===== src/rtl/button_conditioner.sv =====
// Button/switch front end for the RTC time-set UI: 2-flop sync, tick-sampled debounce, press pulses.
// Define BTN_AUTOREPEAT_EN to add held-button auto-repeat pulses.
module button_conditioner #(
   parameter int NUM_BTN      = 3,
   parameter int TICK_MAX     = 49999,
   parameter int SHIFT_LEN    = 8,
   parameter int REPEAT_DELAY = 500,
   parameter int REPEAT_RATE  = 100
) (
   input  logic               clock50MHz,
   input  logic               resetn,
   input  logic [NUM_BTN-1:0] btn_n_raw,
   input  logic               man_switch_raw,
   output logic               tick_1k,
   output logic [NUM_BTN-1:0] btn_level,
   output logic [NUM_BTN-1:0] btn_pulse,
   output logic               man_mode
);

   localparam int TW = $clog2(TICK_MAX + 1);

   logic [TW-1:0]      tick_cnt;
   logic [NUM_BTN-1:0] btn_sync1, btn_sync2;
   logic               sw_sync1, sw_sync2;
   logic [NUM_BTN:0]   act;
   logic [NUM_BTN:0]   deb;
   logic [NUM_BTN-1:0] level_q;
   logic [NUM_BTN-1:0] rep;

   always_ff @(posedge clock50MHz or negedge resetn) begin
      if (!resetn) begin
         tick_cnt <= '0;
      end else if (tick_cnt == TW'(TICK_MAX)) begin
         tick_cnt <= '0;
      end else begin
         tick_cnt <= tick_cnt + 1'b1;
      end
   end

   assign tick_1k = (tick_cnt == TW'(TICK_MAX));

   always_ff @(posedge clock50MHz or negedge resetn) begin
      if (!resetn) begin
         btn_sync1 <= '1;
         btn_sync2 <= '1;
         sw_sync1  <= 1'b0;
         sw_sync2  <= 1'b0;
      end else begin
         btn_sync1 <= btn_n_raw;
         btn_sync2 <= btn_sync1;
         sw_sync1  <= man_switch_raw;
         sw_sync2  <= sw_sync1;
      end
   end

   // Active-high view of every input; the top bit is the manual-set switch.
   assign act = {sw_sync2, ~btn_sync2};

   for (genvar i = 0; i <= NUM_BTN; i++) begin : g_deb
      logic [SHIFT_LEN-1:0] shreg;
      logic [SHIFT_LEN-1:0] shnext;
      logic                 lvl;

      assign shnext = {shreg[SHIFT_LEN-2:0], act[i]};

      always_ff @(posedge clock50MHz or negedge resetn) begin
         if (!resetn) begin
            shreg <= '0;
            lvl   <= 1'b0;
         end else if (tick_1k) begin
            shreg <= shnext;
            if (&shnext) begin
               lvl <= 1'b1;
            end else if (~|shnext) begin
               lvl <= 1'b0;
            end
         end
      end

      assign deb[i] = lvl;
   end

   assign btn_level = deb[NUM_BTN-1:0];
   assign man_mode  = deb[NUM_BTN];

`ifdef BTN_AUTOREPEAT_EN
   localparam int RW = $clog2(REPEAT_DELAY + 1);

   // Reloading DELAY-RATE after each repeat gives the periodic cadence without wrapping.
   for (genvar i = 0; i < NUM_BTN; i++) begin : g_rep
      logic [RW-1:0] hold_cnt;
      logic          hit;

      assign hit    = (hold_cnt == RW'(REPEAT_DELAY - 1));
      assign rep[i] = btn_level[i] & tick_1k & hit;

      always_ff @(posedge clock50MHz or negedge resetn) begin
         if (!resetn) begin
            hold_cnt <= '0;
         end else if (!btn_level[i]) begin
            hold_cnt <= '0;
         end else if (tick_1k) begin
            if (hit) begin
               hold_cnt <= RW'(REPEAT_DELAY - REPEAT_RATE);
            end else begin
               hold_cnt <= hold_cnt + 1'b1;
            end
         end
      end
   end
`else
   logic unused_repeat_cfg;
   assign unused_repeat_cfg = ^{REPEAT_DELAY, REPEAT_RATE};
   assign rep = '0;
`endif

   always_ff @(posedge clock50MHz or negedge resetn) begin
      if (!resetn) begin
         level_q   <= '0;
         btn_pulse <= '0;
      end else begin
         level_q   <= btn_level;
         btn_pulse <= ((btn_level & ~level_q) | rep) & {NUM_BTN{man_mode}};
      end
   end

endmodule


===== config.mk =====
export PLATFORM = ihp-sg13g2
export DESIGN_NAME = button_conditioner
export DESIGN_NICKNAME = d
export VERILOG_FILES = /design/src/rtl/button_conditioner.sv
export SDC_FILE = /design/constraint.sdc
export NUM_CORES = 1
export LEC_CHECK = 0
export ABC_CLOCK_PERIOD_IN_PS = 1490
export BUFFER_PORTS_ARGS = -buffer_cell sg13g2_buf_4
export CORE_AREA = 18 18 109 112
export CTS_CLUSTER_SIZE = 4
export DETAILED_ROUTE_END_ITERATION = 10
export DIE_AREA = 0 0 127 130
export GPL_TIMING_DRIVEN = 0
export PLACE_DENSITY = 0.81
export SYNTH_ARGS = -nofsm -noshare
export SYNTH_HDL_FRONTEND = slang
export SYNTH_SLANG_ARGS = --single-unit

===== constraint.sdc =====
create_clock -name clock50MHz -period 1.49 [get_ports clock50MHz]
set_clock_uncertainty 0.15 [all_clocks]
set_input_delay 0.149 -clock clock50MHz [delete_from_list [all_inputs] [get_ports clock50MHz]]
set_output_delay 0.149 -clock clock50MHz [all_outputs]
set_load 0.005 [all_outputs]

===== ihp-sg13g2_excerpts/config.mk =====
# Excerpt of ihp-sg13g2/config.mk
# The design's config.mk overrides what is set with ?=.
export DONT_USE_CELLS += \
sg13g2_lgcp_1 \
sg13g2_sighold \
sg13g2_slgcp_1 \
sg13g2_dfrbp_2
export IO_PLACER_V ?= Metal2
export IO_PLACER_H ?= Metal3
export MIN_ROUTING_LAYER    ?= Metal2
export MAX_ROUTING_LAYER    ?= Metal5

===== ihp-sg13g2_excerpts/tech.lef =====
# Excerpt of ihp-sg13g2/lef/sg13g2_tech.lef
LAYER Metal2
  TYPE ROUTING ;
  DIRECTION VERTICAL ;
  PITCH 0.48 ;
  WIDTH 0.20 ;
END Metal2
LAYER Metal3
  TYPE ROUTING ;
  DIRECTION HORIZONTAL ;
  PITCH 0.42 ;
  WIDTH 0.20 ;
END Metal3
LAYER Metal4
  TYPE ROUTING ;
  DIRECTION VERTICAL ;
  PITCH 0.48 ;
  WIDTH 0.20 ;
END Metal4
LAYER Metal5
  TYPE ROUTING ;
  DIRECTION HORIZONTAL ;
  PITCH 0.42 ;
  WIDTH 0.20 ;
END Metal5
# Excerpt of ihp-sg13g2/lef/sg13g2_stdcell.lef
SITE CoreSite
  CLASS CORE ;
  SIZE 0.48 BY 3.78 ;
END CoreSite

===== ihp-sg13g2_excerpts/setRC.tcl =====
# Excerpt of ihp-sg13g2/setRC.tcl
# Resistance in kohm and capacitance in pF, per um of wire. Final timing uses extracted values instead.
set_layer_rc -layer Metal2 -resistance 2.53519E-03 -capacitance 1.69121E-04
set_layer_rc -layer Metal3 -resistance 1.54329E-03 -capacitance 1.82832E-04
set_layer_rc -layer Metal4 -resistance 6.31424E-04 -capacitance 1.66454E-04
set_layer_rc -layer Metal5 -resistance 6.84051E-04 -capacitance 8.57431E-05
set_wire_rc -signal -resistance 2.07259E-03 -capacitance 1.73072E-04
set_wire_rc -clock -resistance 2.48603E-03 -capacitance 1.44812E-04

===== ihp-sg13g2_excerpts/cells.lib =====
/* Excerpt of the cell library that the flow read, with its values unchanged. It holds, for a
   selection of cell families, the type with the most total area after synthesis (run 1). Some cells
   of the worst setup path after layout (run 1) are included. Delay tables are given for some arcs
   of that path. Everything else is left out. */
/* ihp-sg13g2/lib/sg13g2_stdcell_typ_1p20V_25C.lib */
library (sg13g2_stdcell_typ_1p20V_25C) {
  delay_model : table_lookup;
  capacitive_load_unit (1,pf);
  leakage_power_unit : "1pW";
  time_unit : "1ns";
  voltage_unit : "1V";
  input_threshold_pct_fall : 50;
  input_threshold_pct_rise : 50;
  nom_temperature : 25;
  nom_voltage : 1.2;
  output_threshold_pct_fall : 50;
  output_threshold_pct_rise : 50;
  slew_lower_threshold_pct_fall : 20;
  slew_lower_threshold_pct_rise : 20;
  slew_upper_threshold_pct_fall : 80;
  slew_upper_threshold_pct_rise : 80;
  operating_conditions (sg13g2_stdcell_typ_1p20V_25C) {
    process : 1;
    temperature : 25;
    voltage : 1.2;
  }
  lu_table_template (TIMING_DELAY_7x7ds1) {
    variable_1 : input_net_transition;
    variable_2 : total_output_net_capacitance;
  }
  cell (sg13g2_buf_2) {
    area : 9.072;
    pin (X) {
      direction : "output";
      function : "A";
      timing () {
        related_pin : "A";
        timing_sense : positive_unate;
        timing_type : combinational;
        cell_fall (TIMING_DELAY_7x7ds1) {
          index_1 ("0.0186, 0.0966, 0.174, 0.3294, 0.6408, 1.263, 2.5074");
          index_2 ("0.001, 0.0468, 0.078, 0.1296, 0.216, 0.36, 0.6");
          values ( \
            "0.0610477, 0.122568, 0.157706, 0.215185, 0.311077, 0.470558, 0.736255", \
            "0.0973287, 0.160149, 0.195372, 0.252816, 0.348678, 0.508213, 0.773823", \
            "0.121182, 0.185907, 0.221283, 0.278717, 0.374545, 0.533945, 0.799671", \
            "0.154834, 0.224317, 0.259635, 0.317004, 0.4127, 0.572011, 0.837483", \
            "0.200369, 0.278554, 0.314848, 0.371552, 0.466412, 0.625818, 0.890958", \
            "0.25536, 0.348347, 0.386094, 0.442896, 0.537948, 0.696205, 0.961124", \
            "0.323575, 0.436744, 0.478766, 0.539276, 0.635419, 0.794093, 1.05872" \
          );
        }
      }
    }
    pin (A) {
      direction : "input";
      capacitance : 0.00261926;
    }
  }
  cell (sg13g2_dfrbpq_1) {
    area : 48.9888;
    cell_leakage_power : 510.516;
    pin (Q) {
      direction : "output";
      function : "IQ";
    }
    pin (CLK) {
      direction : "input";
      capacitance : 0.00276968;
    }
    pin (D) {
      direction : "input";
      capacitance : 0.00141962;
    }
    pin (RESET_B) {
      direction : "input";
      capacitance : 0.00508666;
    }
    ff (IQ,IQN) {
      clear : "RESET_B'";
      clocked_on : "CLK";
      next_state : "D";
    }
  }
  cell (sg13g2_dfrbpq_2) {
    area : 50.8032;
    pin (Q) {
      direction : "output";
      function : "IQ";
      timing () {
        related_pin : "CLK";
        timing_sense : non_unate;
        timing_type : rising_edge;
        cell_rise (TIMING_DELAY_7x7ds1) {
          index_1 ("0.0186, 0.0966, 0.174, 0.3294, 0.6408, 1.263, 2.5074");
          index_2 ("0.001, 0.0468, 0.078, 0.1296, 0.216, 0.36, 0.6");
          values ( \
            "0.167479, 0.239245, 0.282804, 0.354412, 0.474129, 0.673521, 1.006", \
            "0.205028, 0.276785, 0.320311, 0.392013, 0.511729, 0.711206, 1.04357", \
            "0.230715, 0.302456, 0.345941, 0.417511, 0.537241, 0.736556, 1.0695", \
            "0.269105, 0.340814, 0.384362, 0.455974, 0.575667, 0.774967, 1.10725", \
            "0.3243, 0.396061, 0.439583, 0.511148, 0.630938, 0.830225, 1.16242", \
            "0.400433, 0.47233, 0.515871, 0.587529, 0.707205, 0.906748, 1.23883", \
            "0.502744, 0.575123, 0.618683, 0.690349, 0.810033, 1.00941, 1.34157" \
          );
        }
      }
    }
    pin (CLK) {
      direction : "input";
      capacitance : 0.00277906;
    }
    pin (D) {
      direction : "input";
      capacitance : 0.00142328;
    }
    pin (RESET_B) {
      direction : "input";
      capacitance : 0.00513072;
    }
    ff (IQ,IQN) {
      clear : "RESET_B'";
      clocked_on : "CLK";
      next_state : "D";
    }
  }
  cell (sg13g2_mux2_1) {
    area : 18.144;
    cell_leakage_power : 246.339;
    pin (X) {
      direction : "output";
      function : "(!S*A0)+(S*A1)";
    }
    pin (A0) {
      direction : "input";
      capacitance : 0.00278055;
    }
    pin (A1) {
      direction : "input";
      capacitance : 0.00288461;
    }
    pin (S) {
      direction : "input";
      capacitance : 0.00505031;
    }
  }
  cell (sg13g2_nand4_1) {
    area : 10.8864;
    cell_leakage_power : 91.5718;
    pin (Y) {
      direction : "output";
      function : "!(A*B*C*D)";
      timing () {
        related_pin : "C";
        timing_sense : negative_unate;
        timing_type : combinational;
        cell_fall (TIMING_DELAY_7x7ds1) {
          index_1 ("0.0186, 0.0966, 0.174, 0.3294, 0.6408, 1.263, 2.5074");
          index_2 ("0.001, 0.0234, 0.039, 0.0648, 0.108, 0.18, 0.3");
          values ( \
            "0.0791897, 0.257114, 0.379621, 0.581898, 0.920276, 1.48483, 2.42468", \
            "0.10484, 0.287102, 0.410026, 0.612881, 0.951772, 1.51633, 2.45636", \
            "0.122763, 0.31317, 0.436788, 0.639716, 0.978718, 1.5433, 2.48382", \
            "0.149237, 0.359991, 0.487556, 0.692292, 1.03187, 1.59691, 2.53813", \
            "0.184844, 0.43981, 0.57861, 0.793643, 1.13878, 1.70466, 2.64554", \
            "0.231357, 0.56474, 0.728882, 0.968928, 1.3381, 1.91894, 2.86522", \
            "0.305536, 0.750595, 0.96008, 1.24848, 1.67121, 2.30329, 3.28792" \
          );
        }
      }
    }
    pin (A) {
      direction : "input";
      capacitance : 0.00287103;
    }
    pin (B) {
      direction : "input";
      capacitance : 0.00301034;
    }
    pin (C) {
      direction : "input";
      capacitance : 0.00302907;
    }
    pin (D) {
      direction : "input";
      capacitance : 0.00299934;
    }
  }
  cell (sg13g2_nor4_1) {
    area : 10.8864;
    cell_leakage_power : 99.7618;
    pin (Y) {
      direction : "output";
      function : "!(A+B+C+D)";
    }
    pin (A) {
      direction : "input";
      capacitance : 0.00298675;
    }
    pin (B) {
      direction : "input";
      capacitance : 0.003003;
    }
    pin (C) {
      direction : "input";
      capacitance : 0.00297233;
    }
    pin (D) {
      direction : "input";
      capacitance : 0.00283259;
    }
  }
  cell (sg13g2_xnor2_1) {
    area : 14.5152;
    cell_leakage_power : 194.767;
    pin (Y) {
      direction : "output";
      function : "!(A^B)";
    }
    pin (A) {
      direction : "input";
      capacitance : 0.00562179;
    }
    pin (B) {
      direction : "input";
      capacitance : 0.00508831;
    }
  }
}

Yosys cells after proc, flatten, opt, wreduce, memory -nomap -nowiden:

Cells that the tools add are included.

* ROM bits: 0
* logic and storage cells: 46
* latch bits: 0
* output and inout port bits: 8
* memory bits (writable): 0
* memories kept: 0
* bits of input ports: 6
* register bits after elaboration: 62

* bitwise gates (word level): 4
* mux-type cells: 9
* $mul: 0
* reduce and logical (&&, ||, !) cells: 12
* divide/modulo/power cells: 0
* shifts and indexed selects: 0
* order comparisons: 0
* add/sub/neg operators: 1
* equal/unequal tests: 5

Operators with widths (number)
* 8-bit AND reduction: 4
* 8-bit OR reduction: 4
* 16-bit by 1-bit adder with 16-bit output, second input constant: 1
* 16-bit == test, second input constant: 1
* 16-bit 2-to-1 mux: 1
* 1-bit 2-to-1 mux: 8
* 2-bit != test, second input constant: 4
* 2-bit AND reduction: 4
* 3-bit AND: 2
* 3-bit NOT: 2

Logic depth before layout (Yosys ltp):

Gate-level depths: netlist (run 1).

* word-level depth: 4
* depth in mapped cells: 6

Worst setup path before layout (run 1):

Ideal clock, no wire load.

* path kind: flip-flop to flip-flop
* from: register tick_cnt[8]
* to: register g_deb[1].shreg[4]
* arrival: 1031 ps
* buffers on the path: 2
* required time: 1222 ps
* stages on the path, launching flop included: 7
* period minus slack after synthesis: 1299 ps
* setup slack: 191 ps
* library setup time: 118 ps
* cells stage by stage: dfrbpq_1 > nand4_1 > nor4_2 > nand2_2 > buf_8 > buf_16 > mux2_1

* word-level cells in the longest chain between the ends: 1

RTL lines
* from (decl): RTL line 22 `logic [TW-1:0] tick_cnt;`
* from (signal assigned): RTL line 36 `tick_cnt <= tick_cnt + 1'b1;`
* 16-bit == test: RTL line 40 `assign tick_1k = (tick_cnt == TW'(TICK_MAX));`
* to (signal assigned): RTL line 71 `shreg <= shnext;`
* to (decl): RTL line 60 `logic [SHIFT_LEN-1:0] shreg;`

No other way between the ends.
A chain may end at the register's enable or synchronous reset.

Worst setup path after layout (run 1):

* from: register tick_cnt[0]
* to: output tick_1k

* word-level cells in the longest chain between the ends: 1

RTL lines
* 16-bit == test: RTL line 40
* to (decl): RTL line 14 `output logic tick_1k,`

No other way between the ends.

Cells and area after synthesis (run 1), for the excerpt's cell types:

Instances and area
* dfrbpq_1: number 62, total area 3037.3 um^2
* mux2_1: number 28, total area 508.0 um^2
* nand4_1: number 15, total area 163.3 um^2
* xnor2_1: number 11, total area 159.7 um^2
* nor4_1: number 14, total area 152.4 um^2
* other types (19): number 61, total area 660.4 um^2
* all cells: number 191, total area 4681.2 um^2

Cell delays on the worst setup path of the routed design (run 1):

Extracted parasitics: loads include the wires, and delays are computed at the effective capacitance, not at the whole load.

* path kind: flip-flop to output port
* clock arrival at the launching flip-flop: 0.3300 ns

Arc by arc
* dfrbpq_2: timing arc CLK->Q, edges rise->rise, wire delay to the input 0.0000 ns, input slew 0.0298 ns, load 0.0125 pF, arc delay 0.1909 ns, output arrival 0.5208 ns
* nand4_1: timing arc C->Y, edges rise->fall, wire delay to the input 0.0000 ns, input slew 0.0391 ns, load 0.0038 pF, arc delay 0.1082 ns, output arrival 0.6291 ns
* buf_2: timing arc A->X, edges fall->fall, wire delay to the input 0.0000 ns, input slew 0.0818 ns, load 0.0208 pF, arc delay 0.1173 ns, output arrival 0.7464 ns
* buf_8: timing arc A->X, edges fall->fall, wire delay to the input 0.0002 ns, input slew 0.0448 ns, load 0.0234 pF, arc delay 0.0834 ns, output arrival 0.8300 ns
* buf_16: timing arc A->X, edges fall->fall, wire delay to the input 0.0004 ns, input slew 0.0248 ns, load 0.0259 pF, arc delay 0.0704 ns, output arrival 0.9008 ns
* nor4_2: timing arc C->Y, edges fall->rise, wire delay to the input 0.0003 ns, input slew 0.0209 ns, load 0.0113 pF, arc delay 0.1541 ns, output arrival 1.0553 ns
* buf_4: timing arc A->X, edges rise->rise, wire delay to the input 0.0002 ns, input slew 0.1539 ns, load 0.0069 pF, arc delay 0.1394 ns, output arrival 1.1949 ns

* arrival: 1.1949 ns
* required time: 1.1910 ns
* setup slack: -0.0039 ns

==> impl_metrics.yaml, run 1 <==
outcome:
  status: "finished, violations left"
  failed_checks: "fanout limit, setup timing"
synth:
  synth_cells: 191
  syn_nets: 197
  yosysTopAreaCell: "dfrbpq_1"
  synth_area_per_cell_sq_um: 24.5
  syn_area_sq_um: 4680
  seq_area_frac_synth_pct: 64.9
  ys_types: 24
  synth_common_cells: "62 x dfrbpq_1, 28 x mux2_1, 15 x nand4_1, 14 x nor4_1, 11 x xnor2_1"
  yosys_warnings: 1
  synth_top_area_share_pct: 64.9
  ys_ff_latch: 62
  synth.most_common_cell: "dfrbpq_1"
  synth.area.top_cells: "dfrbpq_1 65%, mux2_1 11%, nand4_1 3.5%"
  ys.flop_type: "dfrbpq_1"
route:
  wl_per_cell_microns: 25.6
  detail-route-antenna-nets: 0
  wl_metal3_mm: 2.91
  via_per_inst: 6.45
  drtIter0Drc: 135
  highest_layer: "Metal4"
  metal4WireLength_microns: 220
  first_pass_iters: 4
  metal2_length_mm: 3.70
  wl_mm: 6.84
  post-route-drc-count: 0
  vias: 1721
sta:
  rsz0062_at_grt: "true"
  relSlewSlack_pct: 89.5
  drv_fanout: 1
  min_period_ns: 1.49
  fmax_mhz: 669
  setup_slack_ns: -0.00394
  fin_crit_sh_pct: 100
  setup_viol: 1
  hold_ws_ns: 0.0428
  hold_viol_final: 0
  timing.final.max_slew_violations: 0
  worst_pin_slew_ns: 0.263
finish:
  fin_cells: 267
  final_area_sq_um: 5860
  nNetsFinal: 273
  final_util_pct: 71.2
  drive_gt1_share_pct: 22.1
  diodes: 0
  syn_to_final_growth_pct: 25.1
worst_setup_path:
  cp_data_required_time_ns: 1.19
  arrival_ns: 1.19
  path_class: "flip-flop to output port"
  endpoint_kind: "output port"
  worstPathMaxFanout: 5
  start_kind: "flip-flop"
grt:
  grt_util_all_layers_pct: 6.02
  grt_pass1_wl_mm: 10.7
  grt_pass1_vias: 1744
  antenna_found_initial: 0
  grt_max_degree: 17
  grt_overflow: 0
floorplan:
  core_sq_um: 8230
  tap_cells: 0
  fp.dieW_microns: 127
  io-pin-count: 14
  fp-row-count: 24
  initial_core_util_pct: 56.9
  die_h_microns: 130
  die_area_sq_um: 16500
clocking:
  clkSinkCount: 62
  cts_tree: "built"
  root_buffer: "buf_4"
  htreeDepth: 4
  clockBufferDepth: 2
  clk_latency_ns: 0.33
  numCtsBuffers: 17
  path_clk_slew_ns: 0.03
power_and_ir_drop:
  power.density_nw_per_um2: 605
  static-leakage-power_nw: 200
  irDropWorstVdd_mv: 3.71
  power_w: 0.00355
job:
  cap_violations: 0
placed_design:
  gp_congestion: 0.453
  numPlacedInstances: 218
  place_area_sq_um: 4970
  io_buffers: 13
  hpwl_mm: 4.39
hold_path:
  hp-class: "flip-flop to flip-flop"
[kinds of logic (layout without fill, tap and decap cells)]
group                  Yosys count  after routing  share of synthesized area [%]
XOR/XNOR                        14             14                           4.34
AND/OR/NAND/NOR                 65             65                           14.5
buffers and inverters           17             93                           4.22
flip-flops                      62             62                           64.9
multiplexers                    28             28                           10.9
AO/OA/AOI/OAI                    5              5                           1.20
[through the flow]
stage | TNS [ns] | worst slack (ns)
floorplan | 0 | 0.191
global placement | 0 | 0.000781
detailed placement | -10.10 | -0.525
CTS | 0 | 0.00413
global route | -0.590 | -0.105
finish | -0.00394 | -0.00394
[repair_timing]
action | in CTS | in global routing
setup endpoints to repair | 27 | 25
hold buffers | 5 | 0
endpoints found under the hold margin | 7 | 0
setup buffers | 15 | 13
pin swaps | 5 | 5
resized for setup | 23 | 11
[final timing paths]
| kind | from | endpoint | slack (ns) | depth (start not counted) |
|---|---|---|---|---|
| worst max-delay path | tick_cnt[0] | tick_1k | -0.004 | 6 |
| max in group asynchronous | resetn | g_deb[3].shreg[0] | 0.28 | 5 |
| min in group asynchronous | resetn | g_deb[0].shreg[5] | 0.35 | 3 |
| worst max register to register | tick_cnt[14] | g_deb[2].shreg[1] | 0.03 | 9 |
| worst min register to register | sw_sync1 | sw_sync2 | 0.04 | 0 |
| worst min-delay path | sw_sync1 | sw_sync2 | 0.04 | 0 |
[state kept, by name (all words and copies together), names as in the netlist]
signal / count
btn_pulse: 3
btn_sync1: 3
btn_sync2: 3
g_deb.lvl: 3
g_deb.shreg: 28
level_q: 3
man_mode: 1
sw_sync1: 1
sw_sync2: 1
tick_cnt: 16
[area by class of cell]
| class | count | area (sq um) |
|---|---|---|
| repair buffers | 57 | 713 |
| multi-input cells | 112 | 1470 |
| clock buffers | 17 | 392 |
| inverters | 10 | 54.4 |
| fillers | 323 | 2370 |
| flip-flops and latches | 62 | 3060 |
| clock inverters | 2 | 10.9 |
| plain buffers | 7 | 160 |
[power by group]
part           internal, W   total, W  switching (W)
registers          0.00225    0.00225     0.00000277
clock network     0.000811    0.00125       0.000441
logic            0.0000183  0.0000443      0.0000260
total              0.00307    0.00355       0.000470
[routing by layer]
metal   vias to the layer above  track usage, %
Metal2                      782            14.5
Metal1                      894               -
Metal3                       45            9.72
Metal4                        0           0.334
Metal5                        -               0
[worst max-delay path, stage by stage (launching register included)]
cell	delay (ns)
dfrbpq_2	0.19
nand4_1	0.11
buf_2	0.12
buf_8	0.08
buf_16	0.07
nor4_2	0.15
buf_4	0.14
[cell usage in the layout, fill, tap and decap left out, drive strengths merged, types with 5 or more instances in the layout]
| cell | synthesis | layout |
|---|---|---|
| nor2 | 9 | 9 |
| nor4 | 16 | 16 |
| buf | 7 | 76 |
| nor3 | 5 | 5 |
| nand4 | 15 | 15 |
| dlygate4sd3 | 0 | 5 |
| nand2 | 7 | 7 |
| xnor2 | 11 | 11 |
| inv | 10 | 12 |
| dfrbpq | 62 | 62 |
| mux2 | 28 | 28 |
Note: power is estimated with default switching activity, not from simulation.
==> inputs of run 2 (changes only) <==
--- a/config.mk
+++ b/config.mk
@@ -12,7 +12,7 @@
 export DETAILED_ROUTE_END_ITERATION = 10
 export DIE_AREA = 0 0 127 130
 export GPL_TIMING_DRIVEN = 0
-export PLACE_DENSITY = 0.81
+export PLACE_DENSITY = 0.83
 export SYNTH_ARGS = -nofsm -noshare
 export SYNTH_HDL_FRONTEND = slang
 export SYNTH_SLANG_ARGS = --single-unit
==> impl_metrics.yaml, run 2 (same netlist as run 1, synthesis figures left out) <==
hold_path:
  min_from: "sw_sync1"
  holdPathEnd: "sw_sync2"
  hp-class: "flip-flop to flip-flop"
  min_path_cells: 0
power_and_ir_drop:
  static-leakage-power_nw: 202
  irDropWorstVdd_mv: 4.76
  power_w: 0.00356
  power.density_nw_per_um2: 611
worst_setup_path:
  start_kind: "flip-flop"
  r2r_cells: 11
  r2r_end: "g_deb[1].shreg[1]"
  crit_buf_inv: 4
  cp_data_required_time_ns: 1.19
  arrival_ns: 1.26
  endpoint_kind: "output port"
  reg2reg_from: "tick_cnt[1]"
  max_stage_delay_ns: 0.19
  critical_path.top_delay_family: "buffers and inverters"
  crit_chain: "nand4_1 > buf_2 > buf_8 > buf_16 > nor4_2 > buf_4"
  path_class: "flip-flop to output port"
  worstPathMaxFanout: 3
  reg2reg_slack_ns: 0.01
  worst_path_max_delay_cell: "dfrbpq_2"
route:
  wl_per_cell_microns: 29.8
  metal2_length_mm: 4.23
  first_pass_iters: 4
  post-route-drc-count: 0
  wl_mm: 7.95
  drtIter0Drc: 172
  vias: 1794
  detail-route-antenna-nets: 0
  via_per_inst: 6.72
  metal4WireLength_microns: 667
  wl_metal3_mm: 3.05
placed_design:
  io_buffers: 13
  gp_congestion: 0.451
  hpwl_mm: 4.40
clocking:
  numCtsBuffers: 17
  clockBufferDepth: 2
  htreeDepth: 4
  clkSinkCount: 62
  cts_tree: "built"
  clk_latency_ns: 0.33
  root_buffer: "buf_4"
  path_clk_slew_ns: 0.03
grt:
  grt_max_degree: 17
  grt_pass1_wl_mm: 11.1
  grt_overflow: 0
  antenna_found_initial: 0
  grt_pass1_vias: 1750
  grt_util_all_layers_pct: 6.18
finish:
  nFillCells: 321
  diodes: 0
  layout_common_cells: "53 x dfrbpq_1, 36 x buf_1, 28 x mux2_1"
  nNetsFinal: 273
  syn_to_final_growth_pct: 24.6
  biggestRegsByFlops: "g_deb.shreg: 28 flops, tick_cnt: 16 flops"
  layout_commonest_cell: "dfrbpq_1"
  drive_gt1_share_pct: 21.0
  top_register: "g_deb.shreg"
  largest_register_ffs: 28
floorplan:
  die_h_microns: 130
  die_area_sq_um: 16500
  fp.dieW_microns: 127
  core_sq_um: 8230
  initial_core_util_pct: 56.9
  fp-row-count: 24
  tap_cells: 0
  io-pin-count: 14
sta:
  min_period_ns: 1.55
  fin_crit_sh_pct: 104
  setup_tns_ns: -0.0648
  drv_fanout: 1
  timing.final.max_slew_violations: 0
  worst_pin_slew_ns: 0.240
  hold_viol_final: 0
  relSlewSlack_pct: 90.4
  setup_viol: 1
  setup_slack_ns: -0.0648
  rsz0062_at_grt: "true"
  fmax_mhz: 643
outcome:
  status: "finished, violations left"
  failed_checks: "fanout limit, setup timing"
job:
  cap_violations: 0
## run 2: timing repair
item | 4_1_cts | 5_1_grt
resized for setup | 21 | 10
endpoints found under the hold margin | 4 | 0
pin swaps | 5 | 4
setup endpoints to repair | 27 | 19
setup buffers | 15 | 10
hold buffers | 4 | 0
cloned | 0 | 0
## run 2: metrics by stage
stage               hold WS (ns)  cells  util (%)  setup slack (ns)  area [sq um]
detailed placement        0.0361    219      60.5            -0.598          4980
global placement          0.0339    204      59.2           -0.0376          4870
CTS                       0.0430    257      68.3          -0.00389          5620
finish                    0.0447    267      70.9           -0.0648          5830
global route              0.0480    267      70.9            -0.168          5830
floorplan                 0.0312    191         -             0.191          4680
## run 2: worst max-delay path by stage
stage,slack [ns],endpoint,cells after the start,startpoint
2_1_floorplan,0.19,g_deb[1].shreg[4],6,tick_cnt[8]
3_3_place_gp,-0.04,g_deb[2].shreg[1],6,tick_cnt[6]
3_5_place_dp,-0.60,g_deb[1].shreg[1],8,tick_cnt[6]
4_1_cts,-0.004,tick_1k,5,tick_cnt[14]
5_1_grt,-0.17,tick_1k,5,tick_cnt[14]
6_report,-0.06,tick_1k,6,tick_cnt[1]
## run 2: metal layers
| layer | track usage (%) | share of wire [%] | up-vias |
|---|---|---|---|
| Metal3 | 9.10 | 38 | 93 |
| Metal5 | 0 | 0.075 | - |
| Metal1 | - | - | 894 |
| Metal2 | 16.4 | 53 | 805 |
| Metal4 | 0 | 8.4 | 2 |
## run 2: cell type report
| type | instances | area [sq um] | share of cell area, % |
|---|---|---|---|
| sequential | 62 | 3050 | 52.3 |
| buffer | 7 | 160 | 2.74 |
| multi-input combinational | 112 | 1460 | 25.0 |
| inverter | 10 | 54.4 | 0.933 |
| timing repair buffer | 57 | 702 | 12.0 |
| clock buffer | 17 | 392 | 6.72 |
| clock inverter | 2 | 10.9 | 0.187 |
## run 2: power breakdown
group / switching (W) / internal, W
clock: 0.000459 / 0.000810
sequential: 0.00000359 / 0.00225
combinational: 0.0000266 / 0.0000173
total: 0.000489 / 0.00307
## run 2: worst register-to-register path, delay by kind of cell, from the launching register on
kind / cells / stage delay [ns]
buf+inv: 7 / 0.59
mux: 1 / 0.15
simple gates: 3 / 0.26
flops: 1 / 0.19
==> inputs of run 3 (changes only) <==
--- a/config.mk
+++ b/config.mk
@@ -5,6 +5,7 @@
 export SDC_FILE = /design/constraint.sdc
 export NUM_CORES = 1
 export LEC_CHECK = 0
+export ABC_AREA = 1
 export ABC_CLOCK_PERIOD_IN_PS = 1490
 export BUFFER_PORTS_ARGS = -buffer_cell sg13g2_buf_4
 export CORE_AREA = 18 18 109 112
@@ -12,7 +13,7 @@
 export DETAILED_ROUTE_END_ITERATION = 10
 export DIE_AREA = 0 0 127 130
 export GPL_TIMING_DRIVEN = 0
-export PLACE_DENSITY = 0.83
+export PLACE_DENSITY = 0.79
 export SYNTH_ARGS = -nofsm -noshare
 export SYNTH_HDL_FRONTEND = slang
 export SYNTH_SLANG_ARGS = --single-unit
==> impl_metrics.yaml, run 3 <==
sta:
  setup_slack_ns: -0.0841
  drv_fanout: 1
  timing.final.max_slew_violations: 0
  hold_ws_ns: 0.0164
  fmax_mhz: 635
  worst_pin_slew_ns: 0.238
  relSlewSlack_pct: 90.5
  fin_crit_sh_pct: 106
  min_period_ns: 1.57
  rsz0062_at_grt: "true"
  setup_viol: 8
  hold_viol_final: 0
floorplan:
  fp-row-count: 24
  initial_core_util_pct: 56.3
  core_sq_um: 8230
  die_area_sq_um: 16500
  io-pin-count: 14
  fp.dieW_microns: 127
  die_h_microns: 130
  tap_cells: 0
worst_setup_path:
  path_class: "flip-flop to flip-flop"
  reg2reg_slack_ns: -0.08
  start_kind: "flip-flop"
  worst_path_max_delay_cell: "nand4_1"
  cp-endpoint: "tick_cnt[15]"
  cp-startpoint: "tick_cnt[1]"
  cp_data_required_time_ns: 1.55
  crit_chain: "nand2_2 > nor3_2 > nand4_1 > nor3_2 > nand4_1 > nor3_2 > nand2_2 > nand2b_2 > nor2b_2"
  arrival_ns: 1.63
  r2r_end: "tick_cnt[15]"
  reg2reg_from: "tick_cnt[1]"
  max_stage_delay_ns: 0.20
  r2r_cells: 9
  endpoint_kind: "flip-flop"
  worstPathMaxFanout: 4
  critPathMostFrequentCell: "nor3_2"
placed_design:
  hpwl_mm: 4.75
  gp_congestion: 0.453
  numPlacedInstances: 277
  io_buffers: 13
outcome:
  failed_checks: "fanout limit, setup timing"
  status: "finished, violations left"
finish:
  top_register: "g_deb.shreg"
  syn_to_final_growth_pct: 26.4
  drive_gt1_share_pct: 20.5
  fin_cells: 342
  diodes: 0
  layout_common_cells: "57 x buf_1, 55 x dfrbpq_1, 35 x inv_1"
  nFillCells: 350
  biggestRegsByFlops: "g_deb.shreg: 28 flops, tick_cnt: 16 flops"
  layout_commonest_cell: "buf_1"
  final_util_pct: 71.2
  nNetsFinal: 335
  largest_register_ffs: 28
grt:
  grt_overflow: 0
  grt_pass1_wl_mm: 11.9
  grt_pass1_vias: 2002
  grt_max_degree: 17
  antenna_found_initial: 0
  grt_util_all_layers_pct: 6.59
synth:
  yosysTopAreaCell: "dfrbpq_1"
  synth_area_per_cell_sq_um: 18.7
  synth_cells: 248
  syn_nets: 254
  ys.flop_type: "dfrbpq_1"
  syn_area_sq_um: 4640
  yosys_warnings: 1
  synth.most_common_cell: "dfrbpq_1"
  seq_area_frac_synth_pct: 65.5
  ys_types: 23
  synth_top_area_share_pct: 65.5
  ys_ff_latch: 62
  synth.area.top_cells: "dfrbpq_1 66%, inv_1 4.7%, a21oi_1 3.7%"
  synth_common_cells: "62 x dfrbpq_1, 40 x inv_1, 23 x nor2_1, 19 x a21oi_1, 16 x nand2_1"
route:
  detail-route-antenna-nets: 0
  post-route-drc-count: 0
  wl_per_cell_microns: 21.9
  drtIter0Drc: 134
  wl_metal3_mm: 3.10
  metal2_length_mm: 4.21
  highest_layer: "Metal4"
  first_pass_iters: 4
  metal4WireLength_microns: 163
  wl_mm: 7.47
  via_per_inst: 5.87
  vias: 2009
clocking:
  clk_latency_ns: 0.33
  cts_tree: "built"
  clockBufferDepth: 2
  numCtsBuffers: 17
  htreeDepth: 4
  path_clk_slew_ns: 0.03
  root_buffer: "buf_4"
  clkSinkCount: 62
power_and_ir_drop:
  static-leakage-power_nw: 192
  power.density_nw_per_um2: 630
  irDropWorstVdd_mv: 6.48
job:
  cap_violations: 0
hold_path:
  hp-class: "input pin to async pin"
## run 3: power breakdown
part	total, W	switching (W)	internal [W]
registers	0.00225	0.00000328	0.00224
logic	0.0000423	0.0000257	0.0000166
clock network	0.00140	0.000491	0.000909
## run 3: cells by family after synthesis
group | Yosys count | synth area share, %
AOI/OAI and AO/OA | 36 | 7.20
buffers and inverters | 49 | 6.11
DFF | 62 | 65.5
xor gates and xnor gates | 6 | 1.88
and+or+nand+nor | 92 | 18.1
muxes | 3 | 1.17
## run 3: timing repair
item	CTS	global route
hold endpoints to repair	4	0
pin swaps	11	15
hold buffers	4	0
setup buffers	24	30
setup endpoints to repair	29	40
gates resized for setup	22	19
## run 3: per-layer routing
metal | vias to the layer above | global-route usage, %
Metal3 | 49 | 10.2
Metal5 | - | 0
Metal4 | 0 | 0.0836
Metal1 | 1045 | -
Metal2 | 915 | 16.7
## run 3: worst min path at each step
stage                             end  depth (start not counted)           start  slack (ns)
CTS                 g_deb[3].shreg[3]                          2          resetn        0.01
global route        g_deb[3].shreg[3]                          2          resetn        0.01
detailed placement           sw_sync2                          0        sw_sync1        0.04
floorplan                    sw_sync1                          0  man_switch_raw        0.03
finish              g_deb[3].shreg[3]                          2          resetn        0.02
global placement         btn_sync2[2]                          0    btn_sync1[2]        0.03
## run 3: worst max-delay path, delay by kind of cell, from the launching register on
family	cells	cell delay, ns
AND/OR/NAND/NOR	9	1.10
flip-flops	1	0.19
## run 3: stage by stage
stage | setup slack, ns | TNS [ns] | area, sq um | total power, W
final | -0.0841 | -0.190 | 5860 | 0.00369
after global routing | -0.191 | -2.95 | 5860 | 0.00379
after CTS | -0.0704 | -0.0834 | 5740 | 0.00370
after detailed placement | -0.327 | -4.30 | 4940 | 0.00230
after global placement | -0.270 | -0.718 | 4830 | 0.00230
after floorplan | -0.0458 | -0.0523 | 4640 | 0.00227
## run 3: final cells by class
type                            instances  area [sq um]  share of cell area, %
Sequential cell                        62          3050                   52.0
Multi-Input combinational cell        137          1380                   23.5
Timing Repair Buffer                   62           631                   10.8
Clock buffer                           30           486                   8.30
Inverter                               40           238                   4.06
Buffer                                  9          68.9                   1.18
Clock inverter                          2          10.9                  0.186
